--- src/rtl/vga_pkg.sv ---
// Shared VGA timing description: mode record, standard presets and the
// derived line/frame totals used by the timing pipeline.
package vga_pkg;

   // One display mode. Units are pixel ticks horizontally and lines vertically.
   typedef struct packed {
      int unsigned h_active;
      int unsigned h_pulse;
      int unsigned h_back;
      int unsigned h_front;
      int unsigned v_active;
      int unsigned v_pulse;
      int unsigned v_back;
      int unsigned v_front;
   } vga_timing_t;

   localparam vga_timing_t VGA_640X480_60 = '{
      h_active: 640, h_pulse: 96,  h_back: 48, h_front: 16,
      v_active: 480, v_pulse: 2,   v_back: 33, v_front: 10
   };

   localparam vga_timing_t VGA_800X600_60 = '{
      h_active: 800, h_pulse: 128, h_back: 88, h_front: 40,
      v_active: 600, v_pulse: 4,   v_back: 23, v_front: 1
   };

   // Line order is sync, back porch, active, front porch.
   function automatic int unsigned h_total(input vga_timing_t t);
      return t.h_pulse + t.h_back + t.h_active + t.h_front;
   endfunction

   function automatic int unsigned v_total(input vga_timing_t t);
      return t.v_pulse + t.v_back + t.v_active + t.v_front;
   endfunction

   // First active column / row counted from the start of the sync pulse.
   function automatic int unsigned h_active_start(input vga_timing_t t);
      return t.h_pulse + t.h_back;
   endfunction

   function automatic int unsigned v_active_start(input vga_timing_t t);
      return t.v_pulse + t.v_back;
   endfunction

endpackage

--- src/rtl/vga_ce_delay.sv ---
// Clock-enable gated shift register with synchronous reset to zero.
// A depth of zero degenerates to a plain wire.
module vga_ce_delay
   import vga_pkg::*;
#(
   parameter int width = 1,
   parameter int depth = 1
) (
   input  logic             clk_i,
   input  logic             reset_i,
   input  logic             ce_i,
   input  logic [width-1:0] d_i,
   output logic [width-1:0] q_o
);

   if (depth == 0) begin : g_wire
      assign q_o = d_i;
   end else begin : g_shift
      logic [width-1:0] stage_q [depth];

      // Shift one stage per enabled tick; reset clears every stage.
      always_ff @(posedge clk_i) begin
         if (reset_i) begin
            for (int i = 0; i < depth; i++) stage_q[i] <= '0;
         end else if (ce_i) begin
            stage_q[0] <= d_i;
            for (int i = 1; i < depth; i++) stage_q[i] <= stage_q[i-1];
         end
      end

      assign q_o = stage_q[depth-1];
   end

endmodule

--- src/rtl/vga_timing_pipe.sv ---
// VGA timing generator with ahead-of-display pixel requests. Syncs and
// display enable are delayed to match a fixed-latency pixel fetch so that
// colour, syncs and enable leave on the same registered edge.
module vga_timing_pipe
   import vga_pkg::*;
#(
   parameter int unsigned width_p          = 640,
   parameter int unsigned height_p         = 480,
   parameter int unsigned h_sync_pulse_p   = 96,
   parameter int unsigned h_back_porch_p   = 48,
   parameter int unsigned h_front_porch_p  = 16,
   parameter int unsigned v_sync_pulse_p   = 2,
   parameter int unsigned v_back_porch_p   = 33,
   parameter int unsigned v_front_porch_p  = 10,
   parameter bit          hs_active_high_p = 1'b0,
   parameter bit          vs_active_high_p = 1'b0,
   parameter int unsigned latency_p        = 2,
   parameter int unsigned bit_depth_p      = 8
) (
   input  logic                          clk_i,
   input  logic                          reset_i,
   input  logic                          pix_ce_i,
   output logic [$clog2(width_p)-1:0]    req_x_o,
   output logic [$clog2(height_p)-1:0]   req_y_o,
   output logic                          req_v_o,
   input  logic [bit_depth_p-1:0]        r_i,
   input  logic [bit_depth_p-1:0]        g_i,
   input  logic [bit_depth_p-1:0]        b_i,
   output logic [bit_depth_p-1:0]        r_o,
   output logic [bit_depth_p-1:0]        g_o,
   output logic [bit_depth_p-1:0]        b_o,
   output logic                          hs_o,
   output logic                          vs_o,
   output logic                          de_o,
   output logic                          sof_o,
   output logic                          vblank_o
);

   if (latency_p > 7 || width_p == 0 || height_p == 0 ||
       h_sync_pulse_p == 0 || h_back_porch_p == 0 || h_front_porch_p == 0 ||
       v_sync_pulse_p == 0 || v_back_porch_p == 0 || v_front_porch_p == 0) begin : g_bad_params
      $fatal(1, "vga_timing_pipe: latency_p above 7 or zero-length timing parameter");
   end

   localparam vga_timing_t TIM = '{
      h_active: width_p,  h_pulse: h_sync_pulse_p, h_back: h_back_porch_p, h_front: h_front_porch_p,
      v_active: height_p, v_pulse: v_sync_pulse_p, v_back: v_back_porch_p, v_front: v_front_porch_p
   };

   localparam int unsigned H_TOT = h_total(TIM);
   localparam int unsigned V_TOT = v_total(TIM);
   localparam int HW = $clog2(H_TOT);
   localparam int VW = $clog2(V_TOT);
   localparam int XW = $clog2(width_p);
   localparam int YW = $clog2(height_p);

   localparam logic [HW-1:0] H_LAST      = HW'(H_TOT - 1);
   localparam logic [VW-1:0] V_LAST      = VW'(V_TOT - 1);
   localparam logic [HW-1:0] H_SYNC_END  = HW'(h_sync_pulse_p);
   localparam logic [VW-1:0] V_SYNC_END  = VW'(v_sync_pulse_p);
   localparam logic [HW-1:0] H_ACT_FIRST = HW'(h_active_start(TIM));
   localparam logic [HW-1:0] H_ACT_LAST  = HW'(h_active_start(TIM) + width_p - 1);
   localparam logic [VW-1:0] V_ACT_FIRST = VW'(v_active_start(TIM));
   localparam logic [VW-1:0] V_ACT_LAST  = VW'(v_active_start(TIM) + height_p - 1);

   // Output level while the sync pulse is not active.
   localparam logic HS_IDLE = ~hs_active_high_p;
   localparam logic VS_IDLE = ~vs_active_high_p;

   logic [HW-1:0] h_cnt;
   logic [VW-1:0] v_cnt;
   logic [HW-1:0] h_eff;
   logic [VW-1:0] v_eff;
   logic          h_act;
   logic          v_act;
   logic          hs_raw;
   logic          vs_raw;
   logic [2:0]    dly_in;
   logic [2:0]    dly_out;

   // Raster counters: h wraps each line, v steps on every h wrap.
   always_ff @(posedge clk_i) begin
      if (reset_i) begin
         h_cnt <= '0;
         v_cnt <= '0;
      end else if (pix_ce_i) begin
         if (h_cnt == H_LAST) begin
            h_cnt <= '0;
            v_cnt <= (v_cnt == V_LAST) ? '0 : v_cnt + VW'(1);
         end else begin
            h_cnt <= h_cnt + HW'(1);
         end
      end
   end

   // While reset is held the request side already shows position 0,0.
   assign h_eff = reset_i ? '0 : h_cnt;
   assign v_eff = reset_i ? '0 : v_cnt;

   assign h_act  = (h_eff >= H_ACT_FIRST) && (h_eff <= H_ACT_LAST);
   assign v_act  = (v_eff >= V_ACT_FIRST) && (v_eff <= V_ACT_LAST);
   assign hs_raw = h_eff < H_SYNC_END;
   assign vs_raw = v_eff < V_SYNC_END;

   assign req_v_o  = h_act & v_act;
   assign req_x_o  = XW'(h_eff - H_ACT_FIRST);
   assign req_y_o  = YW'(v_eff - V_ACT_FIRST);
   assign sof_o    = pix_ce_i & (h_eff == '0) & (v_eff == '0);
   assign vblank_o = pix_ce_i & ~v_act;

   assign dly_in = {hs_raw, vs_raw, req_v_o};

   vga_ce_delay #(
      .width (3),
      .depth (int'(latency_p))
   ) u_align (
      .clk_i   (clk_i),
      .reset_i (reset_i),
      .ce_i    (pix_ce_i),
      .d_i     (dly_in),
      .q_o     (dly_out)
   );

   // Output stage: polarity applied to syncs, colour blanked outside the active area.
   always_ff @(posedge clk_i) begin
      if (reset_i) begin
         hs_o <= HS_IDLE;
         vs_o <= VS_IDLE;
         de_o <= 1'b0;
         r_o  <= '0;
         g_o  <= '0;
         b_o  <= '0;
      end else if (pix_ce_i) begin
         hs_o <= dly_out[2] ^ HS_IDLE;
         vs_o <= dly_out[1] ^ VS_IDLE;
         de_o <= dly_out[0];
         r_o  <= dly_out[0] ? r_i : '0;
         g_o  <= dly_out[0] ? g_i : '0;
         b_o  <= dly_out[0] ? b_i : '0;
      end
   end

endmodule

--- config.mk ---
export PLATFORM = ihp-sg13g2
export DESIGN_NAME = vga_timing_pipe
export DESIGN_NICKNAME = d
export VERILOG_FILES = /design/src/rtl/vga_pkg.sv /design/src/rtl/vga_ce_delay.sv /design/src/rtl/vga_timing_pipe.sv
export SDC_FILE = /design/constraint.sdc
export NUM_CORES = 1
export LEC_CHECK = 0
export BUFFER_PORTS_ARGS = -buffer_cell sg13g2_buf_2
export CAP_MARGIN = 30
export CORE_MARGIN = 20
export CORE_UTILIZATION = 45
export DETAILED_ROUTE_END_ITERATION = 8
export PLACE_DENSITY = 0.77
export SKIP_LAST_GASP = 1
export SYNTH_ARGS = -nofsm -noshare
export SYNTH_HDL_FRONTEND = slang
export SYNTH_HIERARCHICAL = 1
export SYNTH_SLANG_ARGS = --single-unit
--- constraint.sdc ---
create_clock -name clk_i -period 1.51 [get_ports clk_i]
set_input_delay 0.0755 -clock clk_i [delete_from_list [all_inputs] [get_ports clk_i]]
set_output_delay 0.0755 -clock clk_i [all_outputs]
set_load 0.02 [all_outputs]
# After elaboration in Yosys (flattened, before gate mapping)

Memory sizes are Yosys's and may differ from the RTL's.
Index checks and enable logic that the tools add are counted.

Add/subtract/negate cells: 4
Bitwise logic cells: 9
Magnitude comparators: 6
Reductions and logical operators: 5
Mux-type cells: 14
Equal/unequal tests: 2

Operator list:

| operator                                                                       | count |
|---|---|
| 10-bit 2-to-1 mux                                                              | 4 |
| 8-bit 2-to-1 mux                                                               | 3 |
| 10-bit by 1-bit adder with 10-bit output (second input constant)               | 2 |
| 10-bit equality test (second input constant)                                   | 2 |
| 10-bit <= comparator (second input constant)                                   | 2 |
| 10-bit zero test                                                               | 2 |
| 10-bit by 6-bit >= comparator with 1-bit output (second input constant)        | 1 |
| 10-bit by 8-bit >= comparator with 1-bit output (second input constant)        | 1 |
| 10-bit by 2-bit less-than comparator with 1-bit output (second input constant) | 1 |
| 10-bit by 7-bit less-than comparator with 1-bit output (second input constant) | 1 |
| 10-bit by 8-bit subtractor with 10-bit output (second input constant)          | 1 |
| 9-bit by 6-bit subtractor with 9-bit output (second input constant)            | 1 |
| 3-bit 2-to-1 mux                                                               | 2 |
| 1-bit 2-to-1 mux                                                               | 5 |
| 1-bit bitwise AND                                                              | 4 |
| 1-bit inverter                                                                 | 3 |
| 1-bit logical AND                                                              | 2 |
| 1-bit OR                                                                       | 2 |
| 2-bit AND reduction                                                            | 1 |

Memories: 1
RAM bits: 6
Bits in registers: 47
Output and inout port bits: 49
Input bits: 27
Word-level logic and storage cells: 49

Memory list:

| memory                  | words | bits a word | rd ports | clocked after Yosys merged registers in | wr ports | line               | RTL |
|---|---|---|---|---|---|---|---|
| u_align.g_shift.stage_q | 2     | 3           | 2        | 0                                       | 2        | vga_ce_delay.sv:19 | `logic [width-1:0] stage_q [depth];` |

# Depth between registers and ports, before layout

Gate-level depths: netlist of run 1.

Depth in word-level cells: 5
Depth in mapped cells: 8
Mapped depth without buffers: 7

# By module

The synthesis of run 1 kept the hierarchy.

Modules (own cells, without submodules):

| module          | cells an instance | seq. area each (um^2) | instances | area each (um^2) |
|---|---|---|---|---|
| vga_timing_pipe | 271               | 2302.5                | 1         | 4442.5 |
| vga_ce_delay    | 29                | 293.9                 | 1         | 499.0 |

# Worst setup path before layout of run 1

No wires, ideal clock.

Path type: register to register
Start point: register v_cnt[2]
End point: memory u_align.g_shift.stage_q[0][0]
Path buffers: 1
Period minus slack after synthesis: 1.444 ns
Cell stages (with the launch flop): 9
Setup slack: 0.066 ns
Data arrival time: 1.322 ns
Cells stage by stage: dfrbpq_1 -> or2_1 -> or3_1 -> buf_1 -> mux2_1 -> o21ai_1 -> nor4_1 -> nand2_1 -> a21oi_1

RTL lines:

| what                   | line                  | RTL |
|---|---|---|
| from (decl)            | vga_timing_pipe.sv:71 | `logic [VW-1:0] v_cnt;` |
| from (signal assigned) | vga_timing_pipe.sv:89 | `v_cnt <= (v_cnt == V_LAST) ? '0 : v_cnt + VW'(1);` |
| to (decl)              | vga_ce_delay.sv:19    |  |

# Worst setup path in the final report of run 1

Start point: input port reset_i
End point: output port sof_o

Longest elaborated chain between the ends: 4

RTL lines:

| what                  | line                   | RTL |
|---|---|---|
| from (decl)           | vga_timing_pipe.sv:21  | `input logic reset_i,` |
| 10-bit 2-to-1 mux     | vga_timing_pipe.sv:97  | `assign h_eff = reset_i ? '0 : h_cnt;` |
| 10-bit zero test      | vga_timing_pipe.sv:108 | `assign sof_o = pix_ce_i & (h_eff == '0) & (v_eff == '0);` |
| 1-bit bitwise AND     | vga_timing_pipe.sv:108 |  |
| 1-bit bitwise AND (*) | vga_timing_pipe.sv:108 |  |
| to (decl)             | vga_timing_pipe.sv:35  | `output logic sof_o,` |

Mark *: on every way between the ends. The rest lies on a longest branch, timed or not.

==> out/results.tsv, run 1 <==
stage	metric	value	unit
placement	dpl hpwl	7810	um
sta	crit share post-route	0.925	
floorplanning	Die W	145	um
sta	fin. max-slew vios	0	
detailed_routing	number of remaining DRC errors	0	
sta	final setup fails	0	
detailed_routing	DR vias	2419	
pwr	pwr dens	405	nW/um^2
clock_tree	clock buffer depth	2	
worst_setup_path	type of the worst setup path	primary input to output pin	
final_layout	Diodes inserted	0	
worst_hold_path	Hold WC Path Type	primary input to register	
sta	clk_skew	4.65	ps
grt	first-pass GRT wire length	15300	um
synth	cell accounting for the most synthesized area	dfrbpq_1	
clock_tree	CTS buffer count	9	
final_layout	fin cells	455	
clock_tree	TritonCTS clock tree	done	
grt	number of global-route vias before repair	2482	
detailed_routing	Routed WL per cell	21.9	um
pwr	maximum vdd drop	0.00787	V
grt	initial antenna violation count	0	
placement	Buffers on Ports	75	
synth	Synth Instances	300	
final_layout	Layout area overhead	27.3	%
floorplanning	io pins	76	
pwr	Final Power	2550	uW
final_layout	most common cell after layout, fill and taps aside	buf_2	
final_layout	Seq. cell area	2610	um^2
floorplanning	Die Height	145	um
placement	post-place setup slack	140	ps
grt	gr usage total	0.0647	
pwr	P_leak	0.299	uW
sta	hold_ws	26.6	ps
sta	pins over their fanout limit	0	
floorplanning	Well Taps	0	
floorplanning	Std-Cell Rows	27	
worst_setup_path	Worst EP arrival	1320	ps
sta	Tmin final	1400	ps
detailed_routing	WL final	9950	um
grt	Remaining Overflow, GRT	0	
sta	Final Hold Fails	0	
synth	Seq/Total Area, Yosys	0.525	
synth	FF+latch count, synth	53	
worst_setup_path	Setup crit end kind	output pin	
outcome	status	finished, final reports clean	
worst_setup_path	critical-path maximum fanout	8	
floorplanning	die area	21000	um^2
worst_setup_path	Critical Path RT	1430	ps
synth	synth warn	4	
sta	Max-slew headroom	0.856	
final_layout	area of the multi-input gates	2110	um^2
clock_tree	clock latency on the worst-skew pair	240	ps
final_layout	nets@finish	481	
synth	Netlist cell types	29	
synth	Syn Area/Cell	16.5	um^2
final_layout	Fill cells	597	
synth	top cells by area, synth	dfrbpq_1 (53%), nor2_1 (7.6%), a22oi_1 (5.5%)	
floorplanning	Initial Util	0.463	
detailed_routing	via/cell ratio	5.32	
synth	Yosys top cell area share	0.525	
clock_tree	clk sinks	53	
sta	Worst-Margin Slew	361	ps
detailed_routing	Post-DRT Antenna Nets	0	
final_layout	Util after Layout	0.589	
placement	Final GP Congestion	0.593	
grt	largest net degree at the start of global routing	9	
final_layout	share of cells above drive strength 1	0.215	
placement	Cells after DPL	433	
clock_tree	Clock transition at path regs	50	ps
synth	mapped cell area	4940	um^2
floorplanning	core outline area	10700	um^2
detailed_routing	Pre-antenna DRT Iters	4	
clock_tree	H-Tree Depth	3	
detailed_routing	DRT iter0 DRCs	168	
worst_setup_path	startpoint types	primary input	
sta	Setup WS post-layout	113	ps
final_layout	commonest non-fill, non-tap cells in the layout	buf_2 (75), tiehi (53), nor2_1 (51), dfrbpq_1 (48), buf_1 (34)	
clock_tree	Root Buffer	buf_4	
sta	Fmax	716	MHz
job	Max Cap Viol	0	
report_power, final:
group	switching, uW	internal, uW
clock	304	226
sequential	5.29	1900
combinational	69.5	46.5
total	379	2170
path summary, 6_finish.rpt:
check | start | to | slack [ps] | cells past startpoint
max | reset_i | sof_o | 110 | 9
min | b_i[2] | b_o[2] | 30 | 3
max reg2reg | h_cnt[4] | v_cnt[4] | 150 | 6
min reg2reg | u_align/g_shift.stage_q[0][1] | u_align/g_shift.stage_q[0][4] | 300 | 2
layout make-up:
cell class | instances | area share
flip-flops and latches | 53 | 0.414
tie cells | 53 | 0.0611
clock buffers | 9 | 0.0208
inverters | 5 | 0.00461
multi-input cells | 218 | 0.336
repair buffers | 114 | 0.161
clock inverters | 3 | 0.00259
sequential cells by signal (all words and copies together), names as in the netlist:
name,count
h_cnt,10
v_cnt,10
b_o,8
g_o,8
r_o,8
u_align/g_shift.stage_q,6
de_o,1
hs_o,1
vs_o,1
synth_stat cells (all sizes together):
| library cell | instances |
|---|---|
| a21o | 3 |
| a21oi | 13 |
| a22oi | 25 |
| and2 | 9 |
| and3 | 2 |
| and4 | 1 |
| buf | 22 |
| dfrbpq | 53 |
| inv | 5 |
| mux2 | 1 |
| nand2 | 32 |
| nand2b | 6 |
| nand3 | 8 |
| nand3b | 1 |
| nand4 | 5 |
| nor2 | 52 |
| nor2b | 8 |
| nor3 | 6 |
| nor4 | 4 |
| o21ai | 9 |
| or2 | 5 |
| or3 | 3 |
| or4 | 1 |
| tiehi | 2 |
| xnor2 | 10 |
| xor2 | 14 |
per-stage QoR:
| stage | setup TNS (ps) | area (um^2) |
|---|---|---|
| floorplan | 0 | 5310 |
| global placement | 0 | 6000 |
| detailed placement | 0 | 6000 |
| CTS | 0 | 6190 |
| global route | -16.8 | 6290 |
| finish | 0 | 6290 |
what timing repair did:
action / 4_1_cts / 5_1_grt
setup buffers: 1 / 6
endpoints found under the hold margin: 2 / 2
resized for setup: 2 / 11
pin swaps: 1 / 5
hold buffers: 1 / 2
endpoints found under the setup margin: 2 / 6
per-layer routing:
layer   global-route usage  routed length, um
Metal3               0.104               4630
Metal2               0.161               5170
Metal5                   0                  0
Metal4                   0                153
worst max-delay path: stages:
cell and delay (ps):
dlygate4sd3_1 360, buf_2 120, buf_4 130, nor2b_1 50
nor4_1 170, nand2_1 90, nor3_1 100, and2_1 120
buf_2 100
kinds of logic (layout without fill, tap and decap cells):
kind of cell | Yosys count | after routing | share of synthesized area
DFF | 53 | 53 | 0.525
xor gates and xnor gates | 24 | 24 | 0.0705
buffers and inverters | 27 | 131 | 0.0507
muxes | 1 | 1 | 0.00367
and+or+nand+nor | 143 | 143 | 0.244
AOI/OAI and AO/OA | 50 | 50 | 0.103
other | 2 | 53 | 0.00294
Note: power is estimated with default switching activity, not from simulation.
==> run 2: changes to the inputs <==
--- a/config.mk
+++ b/config.mk
@@ -10,6 +10,7 @@
 export CORE_MARGIN = 20
 export CORE_UTILIZATION = 45
 export DETAILED_ROUTE_END_ITERATION = 8
+export GPL_TIMING_DRIVEN = 0
 export PLACE_DENSITY = 0.77
 export SKIP_LAST_GASP = 1
 export SYNTH_ARGS = -nofsm -noshare
==> out/results.tsv, run 2 (synthesis results as in run 1) <==
stage	metric	value	unit
worst_setup_path	Critical Path RT	1430	ps
pwr	pwr dens	393	nW/um^2
sta	Worst-Margin Slew	212	ps
sta	clk_skew	3.19	ps
final_layout	Seq. cell area	2600	um^2
grt	number of global-route vias before repair	2417	
floorplanning	Std-Cell Rows	27	
detailed_routing	DR vias	2432	
clock_tree	TritonCTS clock tree	done	
pwr	Final Power	2550	uW
clock_tree	Clock transition at path regs	50	ps
sta	setup repair after global routing missed its margin	yes	
grt	Metal3 usage	0.111	
detailed_routing	WL final	10500	um
grt	Remaining Overflow, GRT	0	
sta	Fmax	699	MHz
detailed_routing	Post-DRT Antenna Nets	0	
grt	GRT busiest layer	Metal2	
grt	Metal2 GRT Util	0.152	
sta	Tmin final	1430	ps
sta	Max-slew headroom	0.915	
clock_tree	CTS buffer count	9	
sta	fin. max-slew vios	0	
sta	pins over their fanout limit	0	
grt	largest net degree at the start of global routing	9	
detailed_routing	Routed Metal2 length	5480	um
worst_hold_path	Min-Delay Path Depth	3	
detailed_routing	Metal3 WL	4830	um
detailed_routing	Pre-antenna DRT Iters	4	
floorplanning	Well Taps	0	
outcome	status	finished, final reports clean	
job	Max Cap Viol	0	
grt	initial antenna violation count	0	
clock_tree	Root Buffer	buf_4	
worst_setup_path	Worst EP arrival	1360	ps
grt	gr usage total	0.0646	
final_layout	Layout area overhead	31.0	%
grt	Metal4 Resource Use GR	0	
placement	dpl hpwl	8190	um
final_layout	nets@finish	501	
floorplanning	Die W	145	um
worst_setup_path	startpoint types	register	
placement	Buffers on Ports	75	
floorplanning	die area	21000	um^2
pwr	P_leak	0.287	uW
floorplanning	Die Height	145	um
detailed_routing	via/cell ratio	5.12	
clock_tree	clock buffer depth	2	
final_layout	Diodes inserted	0	
worst_setup_path	cells on worst reg2reg path	9	
floorplanning	Initial Util	0.463	
sta	final setup fails	0	
clock_tree	H-Tree Depth	3	
detailed_routing	DRT iter0 DRCs	172	
clock_tree	clk sinks	53	
worst_hold_path	Hold WC Path Type	primary input to register	
pwr	maximum vdd drop	0.00406	V
placement	Final GP Congestion	0.593	
sta	Final Hold Fails	0	
grt	first-pass GRT wire length	15300	um
clock_tree	clock latency on the worst-skew pair	230	ps
final_layout	Util after Layout	0.606	
worst_setup_path	type of the worst setup path	register to output pin	
floorplanning	io pins	76	
final_layout	Largest regs	h_cnt (10), v_cnt (10)	
detailed_routing	number of remaining DRC errors	0	
detailed_routing	Routed WL per cell	22.0	um
detailed_routing	Metal4 WL	147	um
final_layout	area of the multi-input gates	2110	um^2
worst_setup_path	Setup crit end kind	output pin	
worst_setup_path	critical-path maximum fanout	4	
final_layout	most common cell after layout, fill and taps aside	buf_2	
final_layout	share of cells above drive strength 1	0.213	
final_layout	Fill cells	605	
floorplanning	core outline area	10700	um^2
sta	crit share post-route	0.948	
final_layout	commonest non-fill, non-tap cells in the layout	buf_2 (77), tiehi (53), nor2_1 (51), buf_1 (49), dfrbpq_1 (49)	
## run 2: cell types whose count changed in the layout (fill, tap and decap cells not counted), sizes merged
cell / change
buf: +20
## run 2: path summary, 6_finish.rpt
kind                                         to  slack [ps]                           from
setup / recovery                        req_v_o          80                       v_cnt[3]
hold / removal                           b_o[7]          30                         b_i[7]
setup reg to reg                       v_cnt[8]         140                       h_cnt[7]
hold reg to reg   u_align/g_shift.stage_q[0][3]         300  u_align/g_shift.stage_q[0][0]
## run 2: repair_timing
| item | CTS | global route |
|---|---|---|
| setup buffers | 3 | 15 |
| pin swaps | 3 | 7 |
| hold buffers | 0 | 3 |
| gates resized for setup | 6 | 5 |
| endpoints found under the hold margin | 0 | 1 |
| setup endpoints to repair | 6 | 7 |
## run 2: cell type report
type | instances | area share
Sequential cell | 53 | 0.402
Multi-Input combinational cell | 218 | 0.326
Timing Repair Buffer | 113 | 0.152
Tie cell | 53 | 0.0594
Buffer | 21 | 0.0333
Clock buffer | 9 | 0.0202
Inverter | 5 | 0.00420
Clock inverter | 3 | 0.00252
## run 2: stage by stage
step	TNS, ps	hold WS [ps]	cell area [um^2]	instances	setup WS (ps)
after CTS	-40.7	4.76	6310	457	-40.7
after global placement	0	244	5990	426	92.1
after detailed placement	-186	246	6120	443	-86.3
after floorplan	0	128	5310	351	65.7
after global routing	-57.1	8.75	6480	475	-57.1
final	0	34.6	6480	475	79.0
## run 2: metal layers
| metal | part of all wire | vias up |
|---|---|---|
| Metal2 | 0.52 | 1053 |
| Metal5 | 0 | - |
| Metal4 | 0.014 | 0 |
| Metal1 | - | 1349 |
| Metal3 | 0.46 | 30 |
## run 2: power breakdown
part / internal [uW] / switching (uW)
Sequential: 1900 / 6.07
Combinational: 49.6 / 72.0
Clock: 226 / 296
## run 2: worst max-delay path, cell delays in order (launching register included)
cell	delay, ps
dfrbpq_2	200
or2_1	130
or3_2	200
mux2_1	140
o21ai_1	120
nor4_2	190
buf_2	150
==> run 3: changes to the inputs <==
--- a/config.mk
+++ b/config.mk
@@ -12,6 +12,7 @@
 export DETAILED_ROUTE_END_ITERATION = 8
 export GPL_TIMING_DRIVEN = 0
 export PLACE_DENSITY = 0.77
+export RECOVER_POWER = 25
 export SKIP_LAST_GASP = 1
 export SYNTH_ARGS = -nofsm -noshare
 export SYNTH_HDL_FRONTEND = slang
==> out/results.tsv, run 3 (synthesis results as in run 1) <==
stage	metric	value	unit
outcome	status	finished, final reports clean	
clock_tree	Root Buffer	buf_4	
placement	Final GP Congestion	0.593	
pwr	maximum vdd drop	0.00643	V
final_layout	most common cell after layout, fill and taps aside	buf_1	
floorplanning	Initial Util	0.463	
final_layout	nets@finish	501	
grt	largest net degree at the start of global routing	9	
sta	crit share post-route	0.947	
floorplanning	io pins	76	
sta	pins over their fanout limit	0	
floorplanning	Die W	145	um
worst_setup_path	critical-path maximum fanout	4	
grt	Remaining Overflow, GRT	0	
floorplanning	Well Taps	0	
sta	final setup fails	0	
detailed_routing	DR vias	2426	
detailed_routing	Pre-antenna DRT Iters	4	
placement	Buffers on Ports	75	
sta	Max-slew headroom	0.916	
detailed_routing	Post-DRT Antenna Nets	0	
sta	Fmax	700	MHz
clock_tree	clock buffer depth	2	
floorplanning	Die Height	145	um
detailed_routing	WL final	10400	um
floorplanning	die area	21000	um^2
grt	first-pass GRT wire length	15300	um
worst_setup_path	Setup crit end kind	output pin	
sta	clk_skew	3.84	ps
detailed_routing	via/cell ratio	5.11	
sta	Tmin final	1430	ps
floorplanning	Std-Cell Rows	27	
placement	dpl hpwl	8190	um
detailed_routing	number of remaining DRC errors	0	
detailed_routing	DRT iter0 DRCs	151	
clock_tree	clk sinks	53	
sta	setup repair after global routing missed its margin	yes	
floorplanning	core outline area	10700	um^2
sta	Final Hold Fails	0	
sta	fin. max-slew vios	0	
worst_setup_path	Worst EP arrival	1350	ps
clock_tree	H-Tree Depth	3	
worst_setup_path	Critical Path RT	1430	ps
clock_tree	clock latency on the worst-skew pair	230	ps
placement	post-place setup slack	-86.3	ps
worst_setup_path	CP peak stage delay	200	ps
clock_tree	Clock transition at path regs	50	ps
grt	number of global-route vias before repair	2417	
final_layout	commonest non-fill, non-tap cells in the layout	buf_1 (71), buf_2 (55), tiehi (53), nor2_1 (51), dfrbpq_1 (49)	
final_layout	Fill cells	609	
grt	gr usage total	0.0646	
final_layout	Layout area overhead	30.2	%
worst_setup_path	CP Cell Sequence	or2_1 > or3_2 > mux2_1 > o21ai_1 > nor4_2 > buf_2	
grt	initial antenna violation count	0	
final_layout	Largest regs	h_cnt (10), v_cnt (10)	
worst_hold_path	Hold WC Path Type	primary input to register	
clock_tree	TritonCTS clock tree	done	
final_layout	share of cells above drive strength 1	0.166	
job	Max Cap Viol	0	
sta	Setup WS post-layout	80.8	ps
clock_tree	CTS buffer count	9	
final_layout	fin cells	475	
detailed_routing	Routed WL per cell	21.9	um
worst_setup_path	CP max-delay cell	dfrbpq_2	
worst_setup_path	type of the worst setup path	register to output pin	
placement	Cells after DPL	443	
pwr	P_leak	0.288	uW
worst_setup_path	startpoint types	register	
sta	Worst-Margin Slew	212	ps
final_layout	Diodes inserted	0	
pwr	pwr dens	396	nW/um^2
==> run 3: changes by cell type in the layout (fill, tap and decap cells not counted) <==
cell,before,now
buf_1,49,71
buf_2,77,55
==> run 3: worst max-delay path: cells and delay by family (launching register included) <==
family,cells,cell delay [ps]
AND/OR/NAND/NOR,3,520
flip-flops,1,200
buffers and inverters,1,150
multiplexers,1,140
AO/OA/AOI/OAI,1,110
==> run 3: routing by layer <==
| layer | part of all wire | track usage | up-vias | routed length [um] |
|---|---|---|---|---|
| Metal5 | 0 | 0 | - | 0 |
| Metal4 | 0.011 | 0 | 0 | 117 |
| Metal3 | 0.46 | 0.111 | 24 | 4770 |
| Metal2 | 0.53 | 0.152 | 1054 | 5520 |
| Metal1 | - | - | 1348 | - |
==> run 3: path summary, 6_finish.rpt <==
path / slack [ps] / start / to / depth (start not counted)
max reg2reg: 140 / h_cnt[7] / v_cnt[8] / 9
min reg2reg: 300 / u_align/g_shift.stage_q[0][0] / u_align/g_shift.stage_q[0][3] / 2
max: 80 / v_cnt[3] / req_v_o / 6
min: 40 / b_i[7] / b_o[7] / 3
==> run 3: final cells by class <==
type,count,area (um^2),area share
flip-flops and latches,53,2600,0.405
clock buffers,9,131,0.0203
plain buffers,21,216,0.0335
clock inverters,3,16.3,0.00254
multi-input cells,218,2110,0.328
inverters,5,27.2,0.00423
repair buffers,113,947,0.147
tie cells,53,385,0.0598
==> run 3: timing repair <==
item,CTS,global route
hold buffers,0,3
setup endpoints to repair,6,7
setup buffers,3,15
cloned,0,0
gates resized for setup,6,5
hold endpoints to repair,0,1
pin swaps,3,7
==> run 3: metrics by stage <==
step                hold slack, ps  power, uW  instance area [um^2]  TNS [ps]   util
global placement               244       2030                  5990         0  0.561
CTS                           4.76       2560                  6310     -40.7  0.591
detailed placement             246       2040                  6120      -186  0.573
floorplan                      128       1990                  5310         0      -
global route                  8.75       2630                  6440     -57.1  0.603
finish                        35.7       2550                  6440         0  0.603
==> run 3: power by group <==
group	internal, uW	switching [uW]
clock	226	296
combinational	48.8	71.8
sequential	1900	6.02
total	2170	374
